==> config.mk <==
export PLATFORM = asap7
export DESIGN_NAME = uart_tx_words
export DESIGN_NICKNAME = d
export VERILOG_FILES = /design/src/rtl/uart_tx_words.sv
export SDC_FILE = /design/constraint.sdc
export NUM_CORES = 1
export LEC_CHECK = 0
export BUFFER_PORTS_ARGS = -buffer_cell BUFx2_ASAP7_75t_R
export CORE_MARGIN = 1
export CORE_UTILIZATION = 31
export CORNER = BC
export CTS_CLUSTER_DIAMETER = 5
export DETAILED_ROUTE_END_ITERATION = 10
export RECOVER_POWER = 50
export SYNTH_ARGS = -nofsm -noshare
export SYNTH_HDL_FRONTEND = slang
export SYNTH_SLANG_ARGS = --single-unit
==> constraint.sdc <==
# times in ps, capacitances in fF
create_clock -name clockIN -period 199 [get_ports clockIN]
set_clock_uncertainty 15 [all_clocks]
set_input_delay 39.8 -clock clockIN [delete_from_list [all_inputs] [get_ports clockIN]]
set_output_delay 39.8 -clock clockIN [all_outputs]
set_load 2 [all_outputs]
==> src/rtl/uart_tx_words.sv <==
`default_nettype none
// +--------------------------------------------------------------------------+
// | uart_tx_words: FIFO-buffered UART transmitter for multi-byte words,      |
// | LSB byte first, optional parity, 1 or 2 stop bits, baud clock-enable.    |
// | Revision: 1.0                                                            |
// +--------------------------------------------------------------------------+
module uart_tx_words #(
  parameter int CLOCK_FREQUENCY = 25_000_000,
  parameter int BAUD_RATE       = 9600,
  parameter int BYTES           = 4,
  parameter int FIFO_DEPTH      = 4,
  parameter int PARITY          = 0,
  parameter int STOP_BITS       = 1
) (
  input  logic                          clockIN,
  input  logic                          txResetIN,
  input  logic [8*BYTES-1:0]            txDataIN,
  input  logic                          txLoadIN,
  output logic                          txFullOUT,
  output logic [$clog2(FIFO_DEPTH):0]   txLevelOUT,
  output logic                          txIdleOUT,
  output logic                          txDoneOUT,
  output logic                          txOUT
);

  localparam int c_BAUD_DIV = CLOCK_FREQUENCY / BAUD_RATE;
  localparam int c_CNT_W    = $clog2(c_BAUD_DIV);
  localparam int c_PTR_W    = $clog2(FIFO_DEPTH);
  localparam int c_LVL_W    = c_PTR_W + 1;
  localparam int c_BYTE_W   = (BYTES > 1) ? $clog2(BYTES) : 1;

  localparam logic [c_CNT_W-1:0]  c_BAUD_RELOAD = c_CNT_W'(c_BAUD_DIV - 1);
  localparam logic [c_CNT_W-1:0]  c_CNT_ONE     = c_CNT_W'(1);
  localparam logic [c_LVL_W-1:0]  c_FIFO_FULL   = c_LVL_W'(FIFO_DEPTH);
  localparam logic [c_LVL_W-1:0]  c_LVL_ONE     = c_LVL_W'(1);
  localparam logic [c_PTR_W-1:0]  c_PTR_ONE     = c_PTR_W'(1);
  localparam logic [c_BYTE_W-1:0] c_LAST_BYTE   = c_BYTE_W'(BYTES - 1);
  localparam logic [c_BYTE_W-1:0] c_BYTE_ONE    = c_BYTE_W'(1);
  localparam logic                c_LAST_STOP   = 1'(STOP_BITS - 1);

  typedef enum logic [2:0] {
    ST_IDLE   = 3'd0,
    ST_START  = 3'd1,
    ST_DATA   = 3'd2,
    ST_PARITY = 3'd3,
    ST_STOP   = 3'd4
  } state_t;

  // Word FIFO
  logic [8*BYTES-1:0] r_fifoMem [FIFO_DEPTH];
  logic [c_PTR_W-1:0] r_wrPtr;
  logic [c_PTR_W-1:0] r_rdPtr;
  logic [c_LVL_W-1:0] r_level;

  // Transmit engine
  state_t             r_state;
  logic [c_CNT_W-1:0] r_baudCnt;
  logic [8*BYTES-1:0] r_shift;
  logic [c_BYTE_W-1:0] r_byteIdx;
  logic [2:0]         r_bitIdx;
  logic               r_stopIdx;
  logic               r_txOut;
  logic               r_done;

  logic               w_fifoValid;
  logic               w_push;
  logic               w_pop;
  logic               w_bitEnd;
  logic               w_lastStop;
  logic               w_lastByte;
  logic [7:0]         w_curByte;
  logic [2:0]         w_nextBit;
  logic               w_parityBit;
  logic [8*BYTES-1:0] w_fifoHead;

  assign w_fifoValid = (r_level != '0);
  assign w_push      = txLoadIN && (r_level != c_FIFO_FULL);
  assign w_bitEnd    = (r_baudCnt == '0);
  assign w_lastStop  = (r_stopIdx == c_LAST_STOP);
  assign w_lastByte  = (r_byteIdx == c_LAST_BYTE);
  assign w_curByte   = r_shift[7:0];
  assign w_nextBit   = r_bitIdx + 3'd1;
  assign w_parityBit = (PARITY == 1) ? ~^w_curByte : ^w_curByte;
  assign w_fifoHead  = r_fifoMem[r_rdPtr];

  // A pop happens from IDLE, or at the very end of a word so the next word starts without a gap
  assign w_pop = w_fifoValid &&
                 ((r_state == ST_IDLE) ||
                  ((r_state == ST_STOP) && w_bitEnd && w_lastStop && w_lastByte));

  always_ff @(posedge clockIN) begin
    if (w_push) begin
      r_fifoMem[r_wrPtr] <= txDataIN;
    end
  end

  always_ff @(posedge clockIN or posedge txResetIN) begin
    if (txResetIN) begin
      r_wrPtr <= '0;
      r_rdPtr <= '0;
      r_level <= '0;
    end else begin
      if (w_push) begin
        r_wrPtr <= r_wrPtr + c_PTR_ONE;
      end
      if (w_pop) begin
        r_rdPtr <= r_rdPtr + c_PTR_ONE;
      end
      case ({w_push, w_pop})
        2'b10:   r_level <= r_level + c_LVL_ONE;
        2'b01:   r_level <= r_level - c_LVL_ONE;
        default: r_level <= r_level;
      endcase
    end
  end

  always_ff @(posedge clockIN or posedge txResetIN) begin
    if (txResetIN) begin
      r_state   <= ST_IDLE;
      r_baudCnt <= c_BAUD_RELOAD;
      r_shift   <= '0;
      r_byteIdx <= '0;
      r_bitIdx  <= '0;
      r_stopIdx <= 1'b0;
      r_txOut   <= 1'b1;
      r_done    <= 1'b0;
    end else begin
      r_done <= 1'b0;
      // Held at reload in IDLE; reloaded on every bit boundary so START entry always sees a full bit
      if ((r_state != ST_IDLE) && !w_bitEnd) begin
        r_baudCnt <= r_baudCnt - c_CNT_ONE;
      end else begin
        r_baudCnt <= c_BAUD_RELOAD;
      end

      case (r_state)
        ST_IDLE: begin
          r_txOut <= 1'b1;
          if (w_fifoValid) begin
            r_shift   <= w_fifoHead;
            r_byteIdx <= '0;
            r_state   <= ST_START;
            r_txOut   <= 1'b0;
          end
        end

        ST_START: begin
          if (w_bitEnd) begin
            r_bitIdx <= 3'd0;
            r_state  <= ST_DATA;
            r_txOut  <= w_curByte[0];
          end
        end

        ST_DATA: begin
          if (w_bitEnd) begin
            if (r_bitIdx == 3'd7) begin
              if (PARITY != 0) begin
                r_state <= ST_PARITY;
                r_txOut <= w_parityBit;
              end else begin
                r_stopIdx <= 1'b0;
                r_state   <= ST_STOP;
                r_txOut   <= 1'b1;
              end
            end else begin
              r_bitIdx <= w_nextBit;
              r_txOut  <= w_curByte[w_nextBit];
            end
          end
        end

        ST_PARITY: begin
          if (w_bitEnd) begin
            r_stopIdx <= 1'b0;
            r_state   <= ST_STOP;
            r_txOut   <= 1'b1;
          end
        end

        ST_STOP: begin
          if (w_bitEnd) begin
            if (!w_lastStop) begin
              r_stopIdx <= r_stopIdx + 1'b1;
              r_txOut   <= 1'b1;
            end else if (!w_lastByte) begin
              r_byteIdx <= r_byteIdx + c_BYTE_ONE;
              r_shift   <= r_shift >> 8;
              r_state   <= ST_START;
              r_txOut   <= 1'b0;
            end else begin
              r_done <= 1'b1;
              if (w_fifoValid) begin
                r_shift   <= w_fifoHead;
                r_byteIdx <= '0;
                r_state   <= ST_START;
                r_txOut   <= 1'b0;
              end else begin
                r_state <= ST_IDLE;
                r_txOut <= 1'b1;
              end
            end
          end
        end

        default: begin
          r_state <= ST_IDLE;
          r_txOut <= 1'b1;
        end
      endcase
    end
  end

  assign txOUT      = r_txOut;
  assign txDoneOUT  = r_done;
  assign txLevelOUT = r_level;
  assign txFullOUT  = (r_level == c_FIFO_FULL);
  assign txIdleOUT  = (r_state == ST_IDLE) && !w_fifoValid;

endmodule
`default_nettype wire

==> impl_metrics.yaml, run 1 <==
drt:
  vias: 9655
  m3_length_mm: 1.55
  wl_mm: 2.94
  drt-m2-wl_mm: 1.20
  post-route-drc-count: 0
  dr.pass1.iters: 4
  viasPerCell: 6.65
  postRouteAntennaNets: 0
  m4WireLength_um: 147
  wl_per_cell_um: 2.03
  first_iter_violations: 191
finish:
  nNetsFinal: 1323
  fin_area_sq_um: 181
  diodes: 0
  layout_common_cells: "142 x AO21x1, 141 x BUFx2, 128 x DFFHQNx1, 118 x NOR2x2, 90 x OA211x2"
  layout-drive-gt1-share: 0.491
  multi_input_area_sq_um: 71.1
  final_cells: 1451
  fillers: 1905
  final_common_cell: "AO21x1"
  seq_area_sq_um: 60.4
  utilization: 0.435
  syn2layout_area_growth_pct: 37.4
pwr:
  power-per-cell-area_nw_per_um2: 39400
  clkPwrFrac: 0.183
  p_int_w: 0.00478
  p_comb_frac: 0.411
  p_sw_w: 0.00233
  p_seq_frac: 0.406
  swShare: 0.328
  irDropWorstVdd_v: 0.00944
  power.leakage_nw: 128
worst_setup_path:
  end_kind: "primary output"
  critical_path_class: "reg2out"
  path_max_fanout: 2
  crit_required_ps: 144
  cp.arrival_ps: 182
  crit_path_start_kind: "flip-flop"
  reg2reg_depth: 7
floorplan:
  start_util: 0.316
  core_sq_um: 416
  ios: 42
  rows: 75
  die_h_um: 22.6
  die_x_um: 22.6
  dieArea_sq_um: 510
synthesis:
  yosysWarnings: 1
  yosysTopAreaCell: "DFFHQNx1"
  synth_top_cells_by_area: "DFFHQNx1 28%, DFFASRHQNx1 18%, NOR2x1 11%"
  netlist_area_sq_um: 131
  syn_inst: 967
  yosys.area.top_type_share: 0.284
  yosysSeqAreaShare: 0.460
  synth_seq_cells: 189
  synth.distinct_cells: 40
  synth.avg_cell_area_sq_um: 0.136
global_routing:
  grt_pass1_wl_mm: 4.52
  grt_overflow_total: 0
  track_usage: 0.0697
  grt_start_max_net_pins: 34
  first_global_vias: 8759
placed_design:
  port-buffer-count: 41
  place_ws_ps: -10.7
  hpwl_mm: 1.76
  place_congestion: 0.537
  placed_cell_area_sq_um: 152
  place_inst: 1248
status:
  violations: "negative setup slack"
  outcome: "finished with violations"
clocking:
  clk_latency_ps: 67
  cts_root_buffer: "BUFx4"
  cts_sinks: 189
  cts_tree: "built"
  clk_path_buf_depth: 2
  cts_inserted_buffers: 17
  path_clk_slew_ps: 15
  h-tree-depth: 4
timing:
  grt_setup_unrepaired: "true"
  min_period_ps: 237
  setup_viol: 179
  fmax_mhz: 4220
  fin_tns_setup_ps: -2449
  final_max_slew_viol_count: 0
  worst_slew_pin_slew_ps: 98.7
  setup_ws_ps: -38.0
  period_share: 1.19
  slew_headroom: 0.692
  hold_viol: 0
min_path:
  holdPathStages: 5
  hold_class: "in2reg"
flow_run:
  maxCapViolCount: 0
## power groups by stage
| stage | logic, W | registers [W] | clock network (W) |
|---|---|---|---|
| 2_1_floorplan | 0.00220 | 0.00287 | 0 |
| 3_3_place_gp | 0.00232 | 0.00289 | 0 |
| 3_5_place_dp | 0.00234 | 0.00290 | 0 |
| 4_1_cts | 0.00272 | 0.00286 | 0.00131 |
| 5_1_grt | 0.00305 | 0.00292 | 0.00136 |
| 6_report | 0.00292 | 0.00289 | 0.00130 |
## layer usage
layer / part of all wire / GRT usage / up-vias
M7: 0 / 0 / -
M6: 0 / 0 / 0
M5: 0.016 / 0.0144 / 0
M4: 0.050 / 0.0141 / 49
M3: 0.53 / 0.148 / 331
M2: 0.41 / 0.161 / 5455
M1: - / - / 3820
## state kept, by name, summed over array words and instances, names as in the netlist
name	cells
r_bitIdx	3
txLevelOUT	3
r_rdPtr	2
r_byteIdx	2
r_shift	32
r_baudCnt	12
r_state	3
r_wrPtr	2
txDoneOUT	1
txOUT	1
r_fifoMem	128
## worst max-delay path, stage by stage, from the launching register on
cell         delay, ps
DFFASRHQNx1         44
BUFx3               18
AND3x4              21
BUFx6f              12
AND2x4              12
BUFx6f              11
## logic make-up after synthesis
kind of cell / Yosys count / share of synthesized area
xor+xnor: 11 / 0.0135
buf+inv: 154 / 0.0757
simple gates: 315 / 0.215
other cells: 1 / 0.000333
flops: 189 / 0.460
compound gates: 297 / 0.236
## cell type report
type	instances	area share
clock buffer	26	0.0290
clock inverter	6	0.00291
inverter	84	0.0207
multi-input combinational	631	0.394
sequential	189	0.335
tap	150	0.0242
tie	61	0.0148
timing repair buffer	304	0.180
## repair_timing
action / in CTS / in global routing
setup buffers: 28 / 13
gates resized for setup: 117 / 66
hold buffers: 94 / 6
hold endpoints to repair: 143 / 22
cloned: 25 / 9
setup endpoints to repair: 138 / 185
pin swaps: 26 / 28
## synthesized netlist by cell type (all sizes together)
master / n
AOI22: 6
AO21: 143
XNOR2: 10
OR3: 9
AND2: 13
XOR2: 1
NAND2: 72
BUF: 70
AO32: 2
OR2: 30
NOR2: 159
AOI211: 1
AND3: 16
OA211: 90
AND4: 5
OAI21: 11
INV: 84
OR4: 4
AO221: 2
AOI221: 1
OA21: 9
OAI22: 1
AOI21: 29
OA31: 1
TIEHI: 1
DFFASRHQN: 61
AO31: 1
NOR3: 1
NAND3: 2
AND5: 3
OR5: 1
DFFHQN: 128
## worst paths after layout
path                               start               to  slack [ps]
max                           r_state[2]        txIdleOUT         -38
min                             txLoadIN       r_wrPtr[1]           9
max reg2reg                txLevelOUT[1]  r_fifoMem[3][4]         -21
min reg2reg                  r_shift[25]      r_shift[25]          24
max in group asynchronous      txResetIN      r_shift[29]          72
min in group asynchronous      txResetIN     r_baudCnt[0]          21
## through the flow
stage	total power (W)	hold WS (ps)
after floorplan	0.00507	21.7
after global placement	0.00521	23.4
after detailed placement	0.00523	23.7
after CTS	0.00689	0.0731
after global routing	0.00732	6.76
final	0.00711	8.76
No activity file was read; power rests on OpenSTA's default activity.
==> inputs of run 2 (changes only) <==
--- a/config.mk
+++ b/config.mk
@@ -6,12 +6,13 @@
 export NUM_CORES = 1
 export LEC_CHECK = 0
 export BUFFER_PORTS_ARGS = -buffer_cell BUFx2_ASAP7_75t_R
+export CAP_MARGIN = 20
 export CORE_MARGIN = 1
 export CORE_UTILIZATION = 31
 export CORNER = BC
 export CTS_CLUSTER_DIAMETER = 5
 export DETAILED_ROUTE_END_ITERATION = 10
-export RECOVER_POWER = 50
+export RECOVER_POWER = 100
 export SYNTH_ARGS = -nofsm -noshare
 export SYNTH_HDL_FRONTEND = slang
 export SYNTH_SLANG_ARGS = --single-unit
==> run 2 against run 1 <==
Net effect: clock-buffer cell count unchanged; combinational power about the same; the flow still finishes with violations (negative setup slack); largest cell class unchanged; global-route usage unchanged; routed wire length did not move; via count about the same; critical endpoint unchanged; hold slack about the same; die area unchanged; fmax unchanged; non-clock buffer count unchanged; core utilization hardly changed.
==> impl_metrics.yaml, run 2 (same netlist as run 1, synthesis figures left out) <==
status:
  outcome: "finished with violations"
  violations: "negative setup slack"
global_routing:
  grt_start_max_net_pins: 34
  first_global_vias: 8759
  grt_pass1_wl_mm: 4.52
  track_usage: 0.0697
  grt_overflow_total: 0
worst_setup_path:
  path_cells: "BUFx3 > AND3x4 > BUFx6f > AND2x4 > BUFx6f"
  crit_buf_inv: 3
  path_max_fanout: 2
  cpPeakStageDelay_ps: 44
  cp.arrival_ps: 182
  regToRegStartpoint: "r_baudCnt[4]"
  crit_path_start_kind: "flip-flop"
  r2r_setup_slack_ps: -23
  end_kind: "primary output"
  critical-path-slowest-cell: "DFFASRHQNx1"
  cp_top_family: "flip-flops"
  rr_endpoint: "txOUT"
  critical_path_class: "reg2out"
  reg2reg_depth: 7
  cpMostUsedCell: "BUFx6f"
  crit_required_ps: 144
finish:
  syn2layout_area_growth_pct: 37.4
  largest_register_ffs: 128
  layout-drive-gt1-share: 0.491
  seq_area_sq_um: 60.4
  fillers: 1903
  nNetsFinal: 1323
  diodes: 0
  layout_common_cells: "143 x BUFx2, 142 x AO21x1, 128 x DFFHQNx1, 118 x NOR2x2, 90 x OA211x2"
  regMostFlops: "r_fifoMem"
  largestRegisters: "r_fifoMem (128), r_shift (32), r_baudCnt (12)"
  final_common_cell: "BUFx2"
  multi_input_area_sq_um: 71.1
  final_cells: 1451
clocking:
  clk_latency_ps: 67
  path_clk_slew_ps: 15
  cts_sinks: 189
  clk_path_buf_depth: 2
  cts_root_buffer: "BUFx4"
  cts_tree: "built"
  cts_inserted_buffers: 17
  h-tree-depth: 4
pwr:
  finalPower_w: 0.00711
  power.leakage_nw: 127
  power-per-cell-area_nw_per_um2: 39400
  irDropWorstVdd_v: 0.00944
floorplan:
  ios: 42
  start_util: 0.316
  die_h_um: 22.6
  rows: 75
  core_sq_um: 416
  dieArea_sq_um: 510
  die_x_um: 22.6
timing:
  fin_tns_setup_ps: -2767
  hold_viol: 0
  setup_ws_ps: -38.0
  final_max_slew_viol_count: 0
  min_period_ps: 237
  worst_slew_pin_slew_ps: 98.7
  fmax_mhz: 4220
  period_share: 1.19
  grt_setup_unrepaired: "true"
  setup_viol: 183
  slew_headroom: 0.692
min_path:
  whs_endpoint: "r_wrPtr[1]"
  hp-start: "txLoadIN"
  hold_class: "in2reg"
  holdPathStages: 5
drt:
  wl_per_cell_um: 2.03
  wl_mm: 2.94
  postRouteAntennaNets: 0
  post-route-drc-count: 0
  dr.pass1.iters: 4
  vias: 9657
  viasPerCell: 6.66
  first_iter_violations: 191
placed_design:
  hpwl_mm: 1.76
  port-buffer-count: 41
  place_inst: 1248
  place_ws_ps: -10.7
  place_congestion: 0.537
flow_run:
  maxCapViolCount: 0
-- run 2: cell types whose count changed in the layout (fill, tap and decap cells not counted) --
cell / previous run / this run
BUFx3: 81 / 80
BUFx6f: 54 / 53
BUFx2: 141 / 143
-- run 2: stage by stage --
stage,hold slack (ps),util,instance area [sq um]
after global placement,23.4,0.365,152
after CTS,0.0731,0.422,175
after floorplan,21.7,-,143
after global routing,6.76,0.434,181
final,8.74,0.434,181
after detailed placement,23.7,0.365,152
-- run 2: worst register-to-register path: stages (launching register included) --
cell and delay (ps):
DFFASRHQNx1 45, AND5x2 34, BUFx2 27, AND2x4 19, AO21x2 23, BUFx3 16
AOI221x1 15, NAND2x1 12
-- run 2: layer usage --
metal | track usage | wire (um) | vias to the layer above
M7 | 0 | 0 | -
M6 | 0 | 0 | 0
M5 | 0.0144 | 47 | 0
M4 | 0.0141 | 147 | 49
M3 | 0.148 | 1550 | 331
M2 | 0.161 | 1200 | 5457
M1 | - | - | 3820
-- run 2: worst max-delay path by stage --
stage | slack [ps] | end | from | depth (start not counted)
finish | -38 | txIdleOUT | r_state[2] | 5
global route | -45 | txIdleOUT | r_state[2] | 5
CTS | -38 | txIdleOUT | r_state[2] | 5
detailed placement | -11 | r_shift[26] | r_baudCnt[4] | 5
global placement | -10 | r_fifoMem[1][10] | txLevelOUT[1] | 6
floorplan | -12 | r_shift[5] | r_baudCnt[0] | 6
-- run 2: layout make-up --
cell class	count	area share
tie	61	0.0148
clock inverter	6	0.00291
tap	150	0.0242
multi-input combinational	631	0.394
clock buffer	26	0.0290
timing repair buffer	304	0.180
sequential	189	0.335
inverter	84	0.0208
-- run 2: repair_timing --
action | CTS | global route
setup endpoints to repair | 138 | 185
pin swaps | 26 | 28
resized for setup | 117 | 66
gates cloned | 25 | 9
hold buffers | 94 | 6
hold endpoints to repair | 143 | 22
setup buffers | 28 | 13
-- run 2: power by group --
part / switching, W / total (W) / internal, W
clock: 0.000555 / 0.00130 / 0.000749
sequential: 0.000574 / 0.00289 / 0.00231
combinational: 0.00120 / 0.00292 / 0.00172
==> inputs of run 3 (changes only) <==
--- a/config.mk
+++ b/config.mk
@@ -13,6 +13,7 @@
 export CTS_CLUSTER_DIAMETER = 5
 export DETAILED_ROUTE_END_ITERATION = 10
 export RECOVER_POWER = 100
+export SETUP_SLACK_MARGIN = 10.0
 export SYNTH_ARGS = -nofsm -noshare
 export SYNTH_HDL_FRONTEND = slang
 export SYNTH_SLANG_ARGS = --single-unit
==> run 3 against run 2 <==
Net effect: critical path type unchanged; register-to-register slack worse by 2 ps; clock power up 4%; the flow still finishes with violations (negative setup slack); die area unchanged; critical endpoint unchanged; combinational power hardly changed; largest power group unchanged; clock-buffer cell count decreased by 6.
==> impl_metrics.yaml, run 3 (same netlist as run 1, synthesis figures left out) <==
clocking:
  path_clk_slew_ps: 15
  cts_root_buffer: "BUFx4"
  clk_path_buf_depth: 2
  h-tree-depth: 4
  cts_tree: "built"
  cts_sinks: 189
  cts_inserted_buffers: 17
  clk_latency_ps: 67
timing:
  hold_viol: 0
  whs_ps: 9.64
  fmax_mhz: 4180
  period_share: 1.20
  setup_viol: 184
  worst_slew_pin_slew_ps: 118
  grt_setup_unrepaired: "true"
  final_max_slew_viol_count: 0
  min_period_ps: 239
  setup_ws_ps: -40.2
  slew_headroom: 0.633
drt:
  postRouteAntennaNets: 0
  m4WireLength_um: 182
  wl_mm: 2.91
  vias: 9688
  viasPerCell: 6.60
  drt-m2-wl_mm: 1.18
  wl_per_cell_um: 1.99
  dr.pass1.iters: 4
  post-route-drc-count: 0
  first_iter_violations: 160
  m3_length_mm: 1.51
worst_setup_path:
  reg2reg_depth: 8
  critical-path-slowest-cell: "DFFASRHQNx1"
  rr_endpoint: "r_shift[13]"
  r2r_setup_slack_ps: -26
  end_kind: "primary output"
  cp_top_family: "flip-flops"
  cpMostUsedCell: "BUFx6f"
  crit_path_start_kind: "flip-flop"
  cpPeakStageDelay_ps: 44
  regToRegStartpoint: "r_state[2]"
  critical_path_class: "reg2out"
  path_max_fanout: 2
  crit_buf_inv: 3
  path_cells: "BUFx3 > AND3x4 > BUFx6f > AND2x4 > BUFx6f"
  cp.arrival_ps: 184
  crit_required_ps: 144
pwr:
  power-per-cell-area_nw_per_um2: 38900
  irDropWorstVdd_v: 0.0134
  power.leakage_nw: 129
global_routing:
  grt_pass1_wl_mm: 4.54
  grt_start_max_net_pins: 34
  first_global_vias: 8847
  grt_overflow_total: 0
  track_usage: 0.0699
finish:
  layout_common_cells: "142 x AO21x1, 137 x BUFx2, 128 x DFFHQNx1, 112 x NOR2x2, 92 x BUFx3"
  largest_register_ffs: 128
  nNetsFinal: 1339
  syn2layout_area_growth_pct: 39.2
  regMostFlops: "r_fifoMem"
  final_common_cell: "AO21x1"
  diodes: 0
  layout-drive-gt1-share: 0.494
  largestRegisters: "r_fifoMem (128), r_shift (32), r_baudCnt (12)"
floorplan:
  dieArea_sq_um: 510
  die_x_um: 22.6
  rows: 75
  die_h_um: 22.6
  ios: 42
  start_util: 0.316
  core_sq_um: 416
placed_design:
  port-buffer-count: 41
  hpwl_mm: 1.78
  place_congestion: 0.531
  place_ws_ps: -9.46
status:
  violations: "negative setup slack"
  outcome: "finished with violations"
flow_run:
  maxCapViolCount: 0
min_path:
  holdPathStages: 5
  hp-start: "txDataIN[27]"
  whs_endpoint: "r_fifoMem[3][27]"
  hold_class: "in2reg"
-- run 3: layout make-up --
type / count / area [sq um]
Tie cell: 61 / 2.67
Timing Repair Buffer: 319 / 33.3
Clock inverter: 12 / 2.73
Inverter: 84 / 3.83
Fill cell: 1957 / 233
Clock buffer: 20 / 4.68
Multi-Input combinational cell: 632 / 71.0
Tap cell: 150 / 4.37
Sequential cell: 189 / 60.4
-- run 3: worst register-to-register path, delay by kind of cell (launching register included) --
| kind | cells | stage delay (ps) |
|---|---|---|
| flip-flops | 1 | 44 |
| AO/OA/AOI/OAI | 2 | 36 |
| AND/OR/NAND/NOR | 2 | 46 |
| buffers and inverters | 4 | 67 |
-- run 3: timing repair --
action / 4_1_cts / 5_1_grt
gates resized for setup: 144 / 31
setup buffers: 33 / 17
hold buffers: 98 / 2
endpoints found under the hold margin: 143 / 3
gates cloned: 27 / 5
pin swaps: 45 / 14
setup endpoints to repair: 191 / 193
-- run 3: power breakdown --
group / total [W] / internal, W / leakage (nW) / switching, W
sequential: 0.00287 / 0.00231 / 27.4 / 0.000562
combinational: 0.00290 / 0.00170 / 95.6 / 0.00120
clock: 0.00135 / 0.000725 / 5.61 / 0.000622
total: 0.00712 / 0.00474 / 129 / 0.00238
-- run 3: per-stage QoR --
stage	instances	instance area [sq um]	power [W]	utilization	TNS (ps)
3_3_place_gp	1255	152	0.00520	0.366	-721
5_1_grt	1467	183	0.00734	0.440	-2581
2_1_floorplan	1027	144	0.00507	-	-1395
3_5_place_dp	1255	152	0.00522	0.366	-649
4_1_cts	1445	180	0.00704	0.432	-1824
6_report	1467	183	0.00712	0.440	-1873
-- run 3: worst max-delay path by stage --
| stage | cells past startpoint | to | startpoint |
|---|---|---|---|
| floorplan | 6 | r_shift[5] | r_baudCnt[0] |
| global placement | 6 | r_fifoMem[1][27] | txLevelOUT[1] |
| detailed placement | 6 | r_fifoMem[1][27] | txLevelOUT[1] |
| CTS | 5 | txIdleOUT | r_state[2] |
| global route | 5 | txIdleOUT | r_state[2] |
| finish | 5 | txIdleOUT | r_state[2] |
-- run 3: layer usage --
| metal | vias up | track usage | part of all wire |
|---|---|---|---|
| M7 | - | 0 | 0 |
| M6 | 0 | 0 | 0 |
| M5 | 0 | 0.0141 | 0.015 |
| M4 | 47 | 0.0136 | 0.062 |
| M3 | 373 | 0.147 | 0.52 |
| M2 | 5415 | 0.164 | 0.40 |
| M1 | 3853 | - | - |
